File: src/rtl/dsm_cic_decimator_if.sv
// AXI-Stream bundle for the DSM CIC decimator: 1-bit DSM input stream
// and signed PCM output stream (master = source side, slave = decimator).
interface dsm_cic_decimator_if #(
    parameter int WIDTH = 16
);
    logic             s_axis_bit_tdata;
    logic             s_axis_bit_tvalid;
    logic             s_axis_bit_tready;
    logic [WIDTH-1:0] m_axis_data_tdata;
    logic             m_axis_data_tvalid;
    logic             m_axis_data_tready;

    modport master (
        output s_axis_bit_tdata,
        output s_axis_bit_tvalid,
        input  s_axis_bit_tready,
        input  m_axis_data_tdata,
        input  m_axis_data_tvalid,
        output m_axis_data_tready
    );

    modport slave (
        input  s_axis_bit_tdata,
        input  s_axis_bit_tvalid,
        output s_axis_bit_tready,
        output m_axis_data_tdata,
        output m_axis_data_tvalid,
        input  m_axis_data_tready
    );
endinterface

File: src/rtl/dsm_cic_decimator.sv
// Sinc^ORDER CIC decimator turning a 1-bit DSM stream into signed PCM.
// Ports: aclk, arst_n (async active-low), axis (slave: bit in, PCM out).
module dsm_cic_decimator #(
    parameter int WIDTH = 16,
    parameter int DECIM = 64,
    parameter int ORDER = 2
) (
    input  logic                 aclk,
    input  logic                 arst_n,
    dsm_cic_decimator_if.slave   axis
);
    localparam int R   = $clog2(DECIM);
    localparam int AW  = ORDER * R + 2;
    localparam int S   = ORDER * R - (WIDTH - 2);
    localparam int SHR = (S > 0) ? S : 0;
    localparam int SHL = (S > 0) ? 0 : -S;
    localparam int EW  = AW + WIDTH;

    logic [R-1:0]           r_phase;
    logic signed [AW-1:0]   r_integ [ORDER];
    logic signed [AW-1:0]   r_dly   [ORDER];
    logic [WIDTH-1:0]       r_odata;
    logic                   r_ovalid;

    logic signed [AW-1:0]   w_step;
    logic signed [AW-1:0]   w_integ_nx [ORDER];
    logic signed [AW-1:0]   w_comb     [ORDER];
    logic signed [AW-1:0]   w_dly_in   [ORDER];
    logic signed [EW-1:0]   w_ext;
    logic signed [WIDTH-1:0] w_scaled;
    logic                   w_last;
    logic                   w_ready;
    logic                   w_acc;

    // DECIM is a power of two, so the last phase is all-ones.
    assign w_last  = &r_phase;
    assign w_ready = !r_ovalid || axis.m_axis_data_tready || !w_last;
    assign w_acc   = axis.s_axis_bit_tvalid && w_ready;

    always_comb begin
        // 1 -> +1, 0 -> -1 (all-ones)
        w_step = {{(AW-1){~axis.s_axis_bit_tdata}}, 1'b1};
        w_integ_nx[0] = r_integ[0] + w_step;
        for (int k = 1; k < ORDER; k++) begin
            w_integ_nx[k] = r_integ[k] + w_integ_nx[k-1];
        end
        w_dly_in[0] = w_integ_nx[ORDER-1];
        w_comb[0]   = w_integ_nx[ORDER-1] - r_dly[0];
        for (int k = 1; k < ORDER; k++) begin
            w_dly_in[k] = w_comb[k-1];
            w_comb[k]   = w_comb[k-1] - r_dly[k];
        end
        w_ext    = {{WIDTH{w_comb[ORDER-1][AW-1]}}, w_comb[ORDER-1]};
        // Exactly one of SHR/SHL is non-zero; unity density -> 2^(WIDTH-2)
        w_scaled = WIDTH'((w_ext >>> SHR) <<< SHL);
    end

    always_ff @(posedge aclk or negedge arst_n) begin
        if (!arst_n) begin
            r_phase  <= '0;
            r_odata  <= '0;
            r_ovalid <= 1'b0;
            for (int k = 0; k < ORDER; k++) begin
                r_integ[k] <= '0;
                r_dly[k]   <= '0;
            end
        end else begin
            if (w_acc) begin
                r_phase <= r_phase + 1'b1;
                for (int k = 0; k < ORDER; k++) begin
                    r_integ[k] <= w_integ_nx[k];
                end
            end
            // A new sample wins over the downstream pop: no bubble.
            if (w_acc && w_last) begin
                for (int k = 0; k < ORDER; k++) begin
                    r_dly[k] <= w_dly_in[k];
                end
                r_odata  <= w_scaled;
                r_ovalid <= 1'b1;
            end else if (axis.m_axis_data_tready) begin
                r_ovalid <= 1'b0;
            end
        end
    end

    assign axis.s_axis_bit_tready  = w_ready;
    assign axis.m_axis_data_tdata  = r_odata;
    assign axis.m_axis_data_tvalid = r_ovalid;
endmodule

File: src/flat_wrapper.sv
// flat-port wrapper written by rule: the top's interface ports become plain ports
module dsm_cic_decimator_flat 
#(
    parameter int WIDTH = 16,
    parameter int DECIM = 64,
    parameter int ORDER = 2
)
  (aclk, arst_n, axis_s_axis_bit_tdata, axis_s_axis_bit_tvalid, axis_s_axis_bit_tready, axis_m_axis_data_tdata, axis_m_axis_data_tvalid, axis_m_axis_data_tready);
  dsm_cic_decimator_if #(.WIDTH(WIDTH)) axis_i ();
  input  logic aclk;
  input  logic arst_n;
  input wire logic [$bits(axis_i.s_axis_bit_tdata)-1:0] axis_s_axis_bit_tdata;
  input wire logic [$bits(axis_i.s_axis_bit_tvalid)-1:0] axis_s_axis_bit_tvalid;
  output wire logic [$bits(axis_i.s_axis_bit_tready)-1:0] axis_s_axis_bit_tready;
  output wire logic [$bits(axis_i.m_axis_data_tdata)-1:0] axis_m_axis_data_tdata;
  output wire logic [$bits(axis_i.m_axis_data_tvalid)-1:0] axis_m_axis_data_tvalid;
  input wire logic [$bits(axis_i.m_axis_data_tready)-1:0] axis_m_axis_data_tready;
  assign axis_i.s_axis_bit_tdata = axis_s_axis_bit_tdata;
  assign axis_i.s_axis_bit_tvalid = axis_s_axis_bit_tvalid;
  assign axis_s_axis_bit_tready = axis_i.s_axis_bit_tready;
  assign axis_m_axis_data_tdata = axis_i.m_axis_data_tdata;
  assign axis_m_axis_data_tvalid = axis_i.m_axis_data_tvalid;
  assign axis_i.m_axis_data_tready = axis_m_axis_data_tready;
  dsm_cic_decimator #(.WIDTH(WIDTH), .DECIM(DECIM), .ORDER(ORDER)) u_core (.aclk(aclk), .arst_n(arst_n), .axis(axis_i));
endmodule
File: config.mk
export PLATFORM = asap7
export DESIGN_NAME = dsm_cic_decimator_flat
export DESIGN_NICKNAME = d
export VERILOG_FILES = /design/src/rtl/dsm_cic_decimator_if.sv /design/src/rtl/dsm_cic_decimator.sv /design/src/flat_wrapper.sv
export SDC_FILE = /design/constraint.sdc
export NUM_CORES = 1
export LEC_CHECK = 0
export BUFFER_PORTS_ARGS = -buffer_cell BUFx4_ASAP7_75t_R
export CAP_MARGIN = 0
export CORE_UTILIZATION = 50
export CORNER = TC
export CTS_CLUSTER_DIAMETER = 50
export DETAILED_ROUTE_END_ITERATION = 16
export GPL_TIMING_DRIVEN = 0
export PLACE_DENSITY = 0.69
export SYNTH_ARGS = -nofsm -noshare
export SYNTH_HDL_FRONTEND = slang
export SYNTH_SLANG_ARGS = --single-unit
File: constraint.sdc
# times in ps, capacitances in fF
create_clock -name aclk -period 1250 [get_ports aclk]
set_input_delay 62.5 -clock aclk [delete_from_list [all_inputs] [get_ports aclk]]
set_output_delay 62.5 -clock aclk [all_outputs]
set_load 10 [all_outputs]
==> results of run 1 <==
==> cells by family after synthesis <==
logic type	after synthesis	share of synthesized area (%)
other	2	0.1075
flip-flops	77	35.87
XOR/XNOR	62	12.44
adder cells (fa/ha/maj)	40	8.063
AO/OA/AOI/OAI	137	18.35
buffers and inverters	94	6.468
AND/OR/NAND/NOR	165	18.71
==> synthesized netlist by cell type (all sizes together) (2+ instances only) <==
cell type,count
DFFASRHQN,77
INV,65
OA21,50
AO21,45
XNOR2,45
NAND2,44
AND2,35
BUF,29
MAJ,22
NOR2,19
FA,18
XOR2,17
OR2,16
AND3,13
OR4,12
OR3,11
AOI21,9
OAI21,9
AO221,7
AND4,4
AO22,4
OA31,4
AND5,3
NOR3,3
OA211,3
OR5,3
AOI221,2
NAND3,2
==> routing by layer <==
layer  up-vias  global-route usage [%]  wire, microns
M7           -                       0              0
M6           0                       0              0
M5           0                   1.988             21
M4          20                   1.445            106
M3         230                   18.03            768
M2        3129                   20.40            577
M1        1993                       -              -
==> metrics by stage <==
stage          cell area [sq um]  cells  setup slack [ps]  utilization, %  hold slack (ps)
2_1_floorplan              84.74    654             393.8               -            41.34
3_3_place_gp               89.36    765             301.4           56.70            59.38
3_5_place_dp               89.36    765             297.7           56.70            60.35
4_1_cts                    91.24    781             292.9           57.89            9.767
5_1_grt                    91.24    781             265.4           57.89            7.365
6_report                   91.24    781             297.6           57.89            11.88
==> registers in the layout (all words and copies together) (netlist names) <==
name and count:
u_core.r_dly 28, u_core.r_integ 28, u_core.axis.m_axis_data_tdata 14, u_core.r_phase 6, u_core.axis.m_axis_data_tvalid 1
==> final timing paths <==
check                                                    start  cells past startpoint  slack, ps                                end
worst min register to register  u_core.axis.m_axis_data_tvalid                      1         59     u_core.axis.m_axis_data_tvalid
max in group asynchronous                               arst_n                      1       1171                 u_core.r_integ[18]
min in group asynchronous                               arst_n                      1         31   u_core.axis.m_axis_data_tdata[8]
worst max-delay path                        u_core.r_integ[15]                     21        298  u_core.axis.m_axis_data_tdata[15]
worst max register to register              u_core.r_integ[15]                     21        298  u_core.axis.m_axis_data_tdata[15]
worst min-delay path                   axis_m_axis_data_tready                      2         12     u_core.axis.m_axis_data_tvalid
==> final cells by class <==
type | count | area [sq um] | share of cell area, %
timing repair buffer | 19 | 1.939 | 2.125
buffer | 29 | 2.420 | 2.653
clock buffer | 14 | 1.720 | 1.886
inverter | 65 | 2.843 | 3.116
multi-input combinational | 404 | 46.83 | 51.33
tie | 79 | 3.455 | 3.787
clock inverter | 2 | 0.1604 | 0.1758
tap | 92 | 2.683 | 2.940
sequential | 77 | 29.19 | 31.99
==> results.toml, run 1 <==
[clocking]
h-tree-depth = 3
ctsResizeCount = 0
cts_tree = "done"
cts-root-buf = "BUFx4"
cts.clk_slew.worst_paths_ps = 25
clock_sinks = 77
clock_latency_ps = 64
cts_setup_buffers = 0
cts_buffers = 9
cts_buffer_depth = 2
hold_buffers = 0

[final_layout]
final_nets = 707
area_growth_pct = 12.13
most-common-layout-cells = "DFFASRHQNx1, TIEHIx1, INVx1, OA21x2, NAND2x1"
antennaDiodeCount = 0
fill_cells = 842
drive_gt1_share_pct = 36.43

[sta]
grt_setup_unrepaired = "false"
setup_violations = 0
skew_ps = 3.930
fmax_mhz = 1050
slew_headroom_pct = 39.70
tightestPinTransition_ps = 193.0
finalCritPeriodShare_pct = 76.20
finalCriticalPeriod_ps = 952.4
hold_viol = 0
slew_viol_final = 0
setup_tns_ps = 0

[synthesis]
yosys.area.top_type = "DFFASRHQNx1"
synth_ff_type = "DFFASRHQNx1"
synth_area_leaders = "DFFASRHQNx1, XNOR2x2, OA21x2"
synthDistinctLibCells = 42
ys_warn_count = 1
yosysSeqAreaShare_pct = 35.87
synth.avg_cell_area_sq_um = 0.1410
ys_async_sr_fraction_pct = 100.0
syn_area_sq_um = 81.37
synthCells = 577
synth_seq_cells = 77
netlist.area_leader.share_pct = 35.87

[critical_path]
cp_num_buf_inv = 2
start_kind = "flip-flop"
required_ps = 1297
crit_chain = "FAx1, FAx1, INVx1, FAx1, FAx1, FAx1, FAx1, FAx1, INVx1, MAJx2, OA21x2, MAJx2, MAJx2, MAJx2, MAJx2, FAx1, XNOR2x2, OA21x2, AO32x1, XNOR2x1, AO21x2"
crit_top_cell = "FAx1"
crit_path_end_kind = "flip-flop"
critPathArrivalTime_ps = 1000
max_stage_delay_ps = 115
critPathKind = "reg2reg"
cp_max_fo = 5
critical-path-top-delay-family = "adder cells"
worst_path_max_delay_cell = "FAx1"

[global_routing]
grt_max_degree = 78
grt_overflow = 0
track_usage_pct = 8.627
first_global_vias = 4909
grt_pass1_wl_mm = 2.406

[status]
status = "completed"

[die]
dieArea_sq_um = 217.8
fp.dieW_microns = 14.76
fp.dieH_microns = 14.76
design.portCount = 23
rows = 46
initial_core_util_pct = 51.63
core_sq_um = 157.6

[drt]
drc = 0
num_vias = 5372
dr.pass1.iters = 4
routedWlPerCell_microns = 1.886
wl_mm = 1.473
drt_iter0_drc = 110
viasPerCell = 6.878
ant_nets = 0

[hold_path]
min_path_type = "in2reg"

[flow_run]
cap_violations = 0

[placed_design]
routabilityCongestion = 0.5382
portBuffers = 19
place_hpwl_mm = 1.080
Power of run 1 is not shown: default switching activity piles up to over one toggle a cycle in this logic, so the estimate is an artifact.
==> run 2: changes to the inputs <==
--- a/config.mk
+++ b/config.mk
@@ -5,6 +5,7 @@
 export SDC_FILE = /design/constraint.sdc
 export NUM_CORES = 1
 export LEC_CHECK = 0
+export ABC_AREA = 1
 export BUFFER_PORTS_ARGS = -buffer_cell BUFx4_ASAP7_75t_R
 export CAP_MARGIN = 0
 export CORE_UTILIZATION = 50
==> constraint.sdc (replaced) <==
# times in ps, capacitances in fF
create_clock -name aclk -period 920 [get_ports aclk]
set_input_delay 46 -clock aclk [delete_from_list [all_inputs] [get_ports aclk]]
set_output_delay 46 -clock aclk [all_outputs]
set_load 10 [all_outputs]
==> run 2 against run 1 <==
Effect of this change:
- the run now ends with hold timing unresolved
- non-clock buffer count decreased by 5
- via count increased by 11%
- clock skew increased by 1.4 ps
- die area increased by 10%
- largest cell class unchanged
- final cell count increased by 19%
- sequential share of layout area decreased by 3.1 points
- critical endpoint unchanged
- critical path depth increased by 3
- flip-flop and latch count unchanged
- final area increased by 11%
==> results.toml, run 2 <==
[final_layout]
final_area_sq_um = 101.2
drive_gt1_share_pct = 17.81
multi_input_area_sq_um = 54.09
final_nets = 849
antennaDiodeCount = 0
most-common-layout-cells = "INVx1, NOR2x1, DFFASRHQNx1, TIEHIx1, NAND2x1"
fin_util_pct = 56.86
fill_cells = 953
final_common_cell = "INVx1"
regArea_sq_um = 29.19
area_growth_pct = 11.42
instances_no_fill = 929

[status]
violations = "hold timing"
status = "complete, but fails checks"

[synthesis]
synth_area_leaders = "DFFASRHQNx1, NOR2x1, XOR2x2"
synth-compound-area-share_pct = 22.29
synth_simple_gate_area_share_pct = 22.47
ys_async_sr_fraction_pct = 100.0
synth_xor_area_share_pct = 10.49
synthCells = 715
synth_seq_cells = 77
syn_area_sq_um = 90.79
synthAdderAreaFrac_pct = 4.336
synth_commonest_cells = "INVx1, NOR2x1, DFFASRHQNx1"
synth.avg_cell_area_sq_um = 0.1270
synth_comb_area_leader = "simple AND/OR/NAND/NOR gates"
ys_warn_count = 1
synthDistinctLibCells = 34
yosysSeqAreaShare_pct = 32.15
synth.most_common_cell = "INVx1"
netlist.area_leader.share_pct = 32.15
synth_ff_type = "DFFASRHQNx1"
yosys.area.top_type = "DFFASRHQNx1"

[sta]
hold_viol = 4
fmax_mhz = 1135
slew_headroom_pct = 10.62
setup_violations = 0
finalCritPeriodShare_pct = 95.76
tightestPinTransition_ps = 286.0
finalCriticalPeriod_ps = 881.0
slew_viol_final = 0
skew_ps = 5.320
finalHoldWorstSlack_ps = -6.462

[clocking]
clock_latency_ps = 66
clock_sinks = 77
cts_buffer_depth = 2
cts-root-buf = "BUFx4"
ctsResizeCount = 0
cts.clk_slew.worst_paths_ps = 27
h-tree-depth = 3
cts_tree = "done"
cts_buffers = 9

[drt]
num_vias = 5951
drc = 0
wl_mm = 1.555
viasPerCell = 6.406
ant_nets = 0
drt_iter0_drc = 101
routedWlPerCell_microns = 1.674
dr.pass1.iters = 4

[die]
core_sq_um = 177.9
fp.dieH_microns = 15.48
rows = 49
fp.dieW_microns = 15.48
initial_core_util_pct = 51.04
dieArea_sq_um = 239.5
design.portCount = 23

[placed_design]
place_hpwl_mm = 1.258
portBuffers = 20
routabilityCongestion = 0.5617
place_area_sq_um = 99.06
dp_cells = 910

[hold_path]
min_path_type = "in2async"

[critical_path]
crit_path_end_kind = "flip-flop"
critPathArrivalTime_ps = 928
start_kind = "flip-flop"
required_ps = 967
critPathKind = "reg2reg"
cp_max_fo = 5

[global_routing]
first_global_vias = 5690
grt_max_degree = 78
track_usage_pct = 8.345
grt_pass1_wl_mm = 2.641
grt_overflow = 0

[flow_run]
cap_violations = 0
run 2: cell families after synthesis:
logic type / after synthesis
flip-flops: 77
AO/OA/AOI/OAI: 188
XOR/XNOR: 59
adder cells (fa/ha/maj): 20
other: 2
buffers and inverters: 153
AND/OR/NAND/NOR: 216
run 2: worst paths after layout:
| path | from | to | slack, ps | cells after the start |
|---|---|---|---|---|
| max in group asynchronous | arst_n | u_core.r_integ[21] | 834 | 1 |
| setup / recovery | u_core.r_integ[14] | u_core.axis.m_axis_data_tdata[15] | 39 | 24 |
| min in group aclk | axis_m_axis_data_tready | u_core.axis.m_axis_data_tvalid | 10 | 3 |
| setup reg to reg | u_core.r_integ[14] | u_core.axis.m_axis_data_tdata[15] | 39 | 24 |
| hold / removal | arst_n | u_core.axis.m_axis_data_tdata[14] | -6 | 1 |
| hold reg to reg | u_core.axis.m_axis_data_tvalid | u_core.axis.m_axis_data_tvalid | 61 | 1 |
run 2: metal layers:
layer	vias up	global-route usage (%)	routed length, microns
M1	2355	-	-
M2	3344	19.33	610
M3	225	17.84	812
M4	23	1.630	112
M5	4	1.593	19
M6	0	0	0
M7	-	0	0
run 2: layout make-up:
cell class,instances,share of cell area [%]
Buffer,20,1.542
Clock buffer,12,1.513
Clock inverter,4,0.3171
Inverter,133,5.794
Multi-Input combinational cell,483,53.47
Sequential cell,77,28.86
Tap cell,98,2.825
Tie cell,79,3.416
Timing Repair Buffer,23,2.263
run 2: what timing repair did:
action | 4_1_cts | 5_1_grt
setup buffers | 1 | 1
setup endpoints to repair | 2 | 1
hold buffers | 1 | 0
pin swaps | 1 | 2
endpoints found under the hold margin | 1 | 0
run 2: through the flow:
| stage | setup slack [ps] | hold slack [ps] | TNS, ps |
|---|---|---|---|
| finish | 38.99 | -6.462 | 0 |
| global route | -0.8654 | 5.507 | -0.8654 |
| CTS | 24.58 | 7.946 | 0 |
| detailed placement | -16.56 | 61.66 | -16.56 |
| global placement | -4.936 | 60.03 | -4.936 |
| floorplan | 65.64 | 24.84 | 0 |
run 2: critical path: stages (launching register included):
cell         delay [ps]
DFFASRHQNx1          91
FAx1                103
FAx1                 37
INVx1                19
FAx1                 31
FAx1                 44
FAx1                108
FAx1                 57
FAx1                 31
INVx1                24
AOI21x1              16
AOI21x1              24
OAI21x1              18
AOI21x1              22
AND2x2               25
OA22x2               24
FAx1                 40
BUFx3                29
NOR2x1               20
INVx1                13
AND2x2               26
NAND3x1              13
AOI21x1              15
OAI21x1              14
NAND2x1              14
Power of run 2 is left out for the same reason.
==> run 3: changes to the inputs <==
--- a/config.mk
+++ b/config.mk
@@ -13,7 +13,7 @@
 export CTS_CLUSTER_DIAMETER = 50
 export DETAILED_ROUTE_END_ITERATION = 16
 export GPL_TIMING_DRIVEN = 0
-export PLACE_DENSITY = 0.69
+export PLACE_DENSITY = 0.76
 export SYNTH_ARGS = -nofsm -noshare
 export SYNTH_HDL_FRONTEND = slang
 export SYNTH_SLANG_ARGS = --single-unit
==> run 3 against run 2 <==
Effect of this change:
- the run now ends clean
- via count is 0.71% lower
- critical path type unchanged
- critical endpoint unchanged
- count of clock-buffer cells in the layout is 2 lower
- setup slack better by 20 ps
==> results.toml, run 3 (synthesis gave the netlist of run 2 again) <==
[drt]
wl_m2_microns = 567
wl_m4_microns = 141
ant_nets = 0
wl_mm = 1.516
num_vias = 5909
drt_iter0_drc = 90
dr.pass1.iters = 4
routedWlPerCell_microns = 1.623
drc = 0
wl_m3_microns = 788
viasPerCell = 6.327

[sta]
finalHoldWorstSlack_ps = 5.263
tightestPinTransition_ps = 188.7
skew_ps = 5.315
slew_headroom_pct = 41.02
finalCriticalPeriod_ps = 861.2
grt_setup_unrepaired = "false"
slew_viol_final = 0
fmax_mhz = 1161
setup_tns_ps = 0
setup_violations = 0
hold_viol = 0
finalCritPeriodShare_pct = 93.61

[final_layout]
instances_no_fill = 934
most-common-layout-cells = "INVx1, NOR2x1, DFFASRHQNx1, TIEHIx1, NAND2x1"
drive_gt1_share_pct = 18.30
final_nets = 854
antennaDiodeCount = 0
final_common_cell = "INVx1"
fin_util_pct = 57.30
area_growth_pct = 12.27

[placed_design]
routabilityCongestion = 0.5639
portBuffers = 20
dp_cells = 910
place_hpwl_mm = 1.228

[global_routing]
grt_max_degree = 78
track_usage_pct = 8.014
grt_pass1_wl_mm = 2.518
first_global_vias = 5436
grt_overflow = 0

[critical_path]
required_ps = 970
cp_num_buf_inv = 5
crit_top_cell = "FAx1"
crit_path_end_kind = "flip-flop"
critPathKind = "reg2reg"
critical-path-top-delay-family = "adder cells"
max_stage_delay_ps = 98
critPathArrivalTime_ps = 911
worst_path_max_delay_cell = "FAx1"
cp_max_fo = 5
start_kind = "flip-flop"

[clocking]
cts_buffers = 9
clock_latency_ps = 67
cts_tree = "done"
ctsResizeCount = 0
cts-root-buf = "BUFx4"
h-tree-depth = 3
cts.clk_slew.worst_paths_ps = 29
cts_buffer_depth = 2
clock_sinks = 77

[status]
status = "completed"

[hold_path]
min_path_type = "in2reg"

[die]
initial_core_util_pct = 51.04
design.portCount = 23
fp.dieW_microns = 15.48
fp.dieH_microns = 15.48
dieArea_sq_um = 239.5
rows = 49
core_sq_um = 177.9

[flow_run]
cap_violations = 0
run 3: final cells by class:
cell class / instances / area (sq um)
Tie cell: 79 / 3.455
Tap cell: 98 / 2.858
Inverter: 133 / 5.861
Clock buffer: 10 / 1.123
Sequential cell: 77 / 29.19
Multi-Input combinational cell: 483 / 54.09
Timing Repair Buffer: 28 / 2.726
Fill cell: 970 / 75.96
Clock inverter: 6 / 1.064
Buffer: 20 / 1.560
run 3: through the flow:
step / cell area [sq um] / setup WS (ps)
after floorplan: 94.16 / 65.64
after global placement: 99.06 / -9.544
after detailed placement: 99.06 / -15.60
after CTS: 101.4 / 22.48
after global routing: 101.9 / 15.11
final: 101.9 / 58.81
run 3: worst register-to-register path: cells and delay by family (launching register included):
kind	cells	stage delay, ps
and+or+nand+nor	5	99
AOI/OAI and AO/OA	7	133
buffers and inverters	5	112
adders and majority gates	8	410
DFF	1	91
run 3: per-layer routing:
layer	GRT usage [%]	part of all wire, %	vias up
M4	2.266	9.3	19
M6	0	0	0
M5	1.271	1.3	0
M7	0	0	-
M3	16.81	52	262
M1	-	-	2364
M2	18.51	37	3264
run 3: path summary, 6_finish.rpt:
path / slack (ps) / to / depth (start not counted) / start
min in group asynchronous: 8 / u_core.r_dly[0] / 1 / arst_n
min: 5 / u_core.axis.m_axis_data_tvalid / 3 / axis_m_axis_data_tready
max reg2reg: 59 / u_core.axis.m_axis_data_tdata[15] / 25 / u_core.r_integ[15]
max in group asynchronous: 863 / u_core.r_integ[24] / 1 / arst_n
min reg2reg: 61 / u_core.axis.m_axis_data_tvalid / 1 / u_core.axis.m_axis_data_tvalid
max: 59 / u_core.axis.m_axis_data_tdata[15] / 25 / u_core.r_integ[15]
run 3: what timing repair did:
action / in CTS / in global routing
endpoints found under the hold margin: 1 / 0
setup endpoints to repair: 2 / 1
hold buffers: 1 / 0
pin swaps: 1 / 4
setup buffers: 1 / 6
Power of run 3 is left out for the same reason.
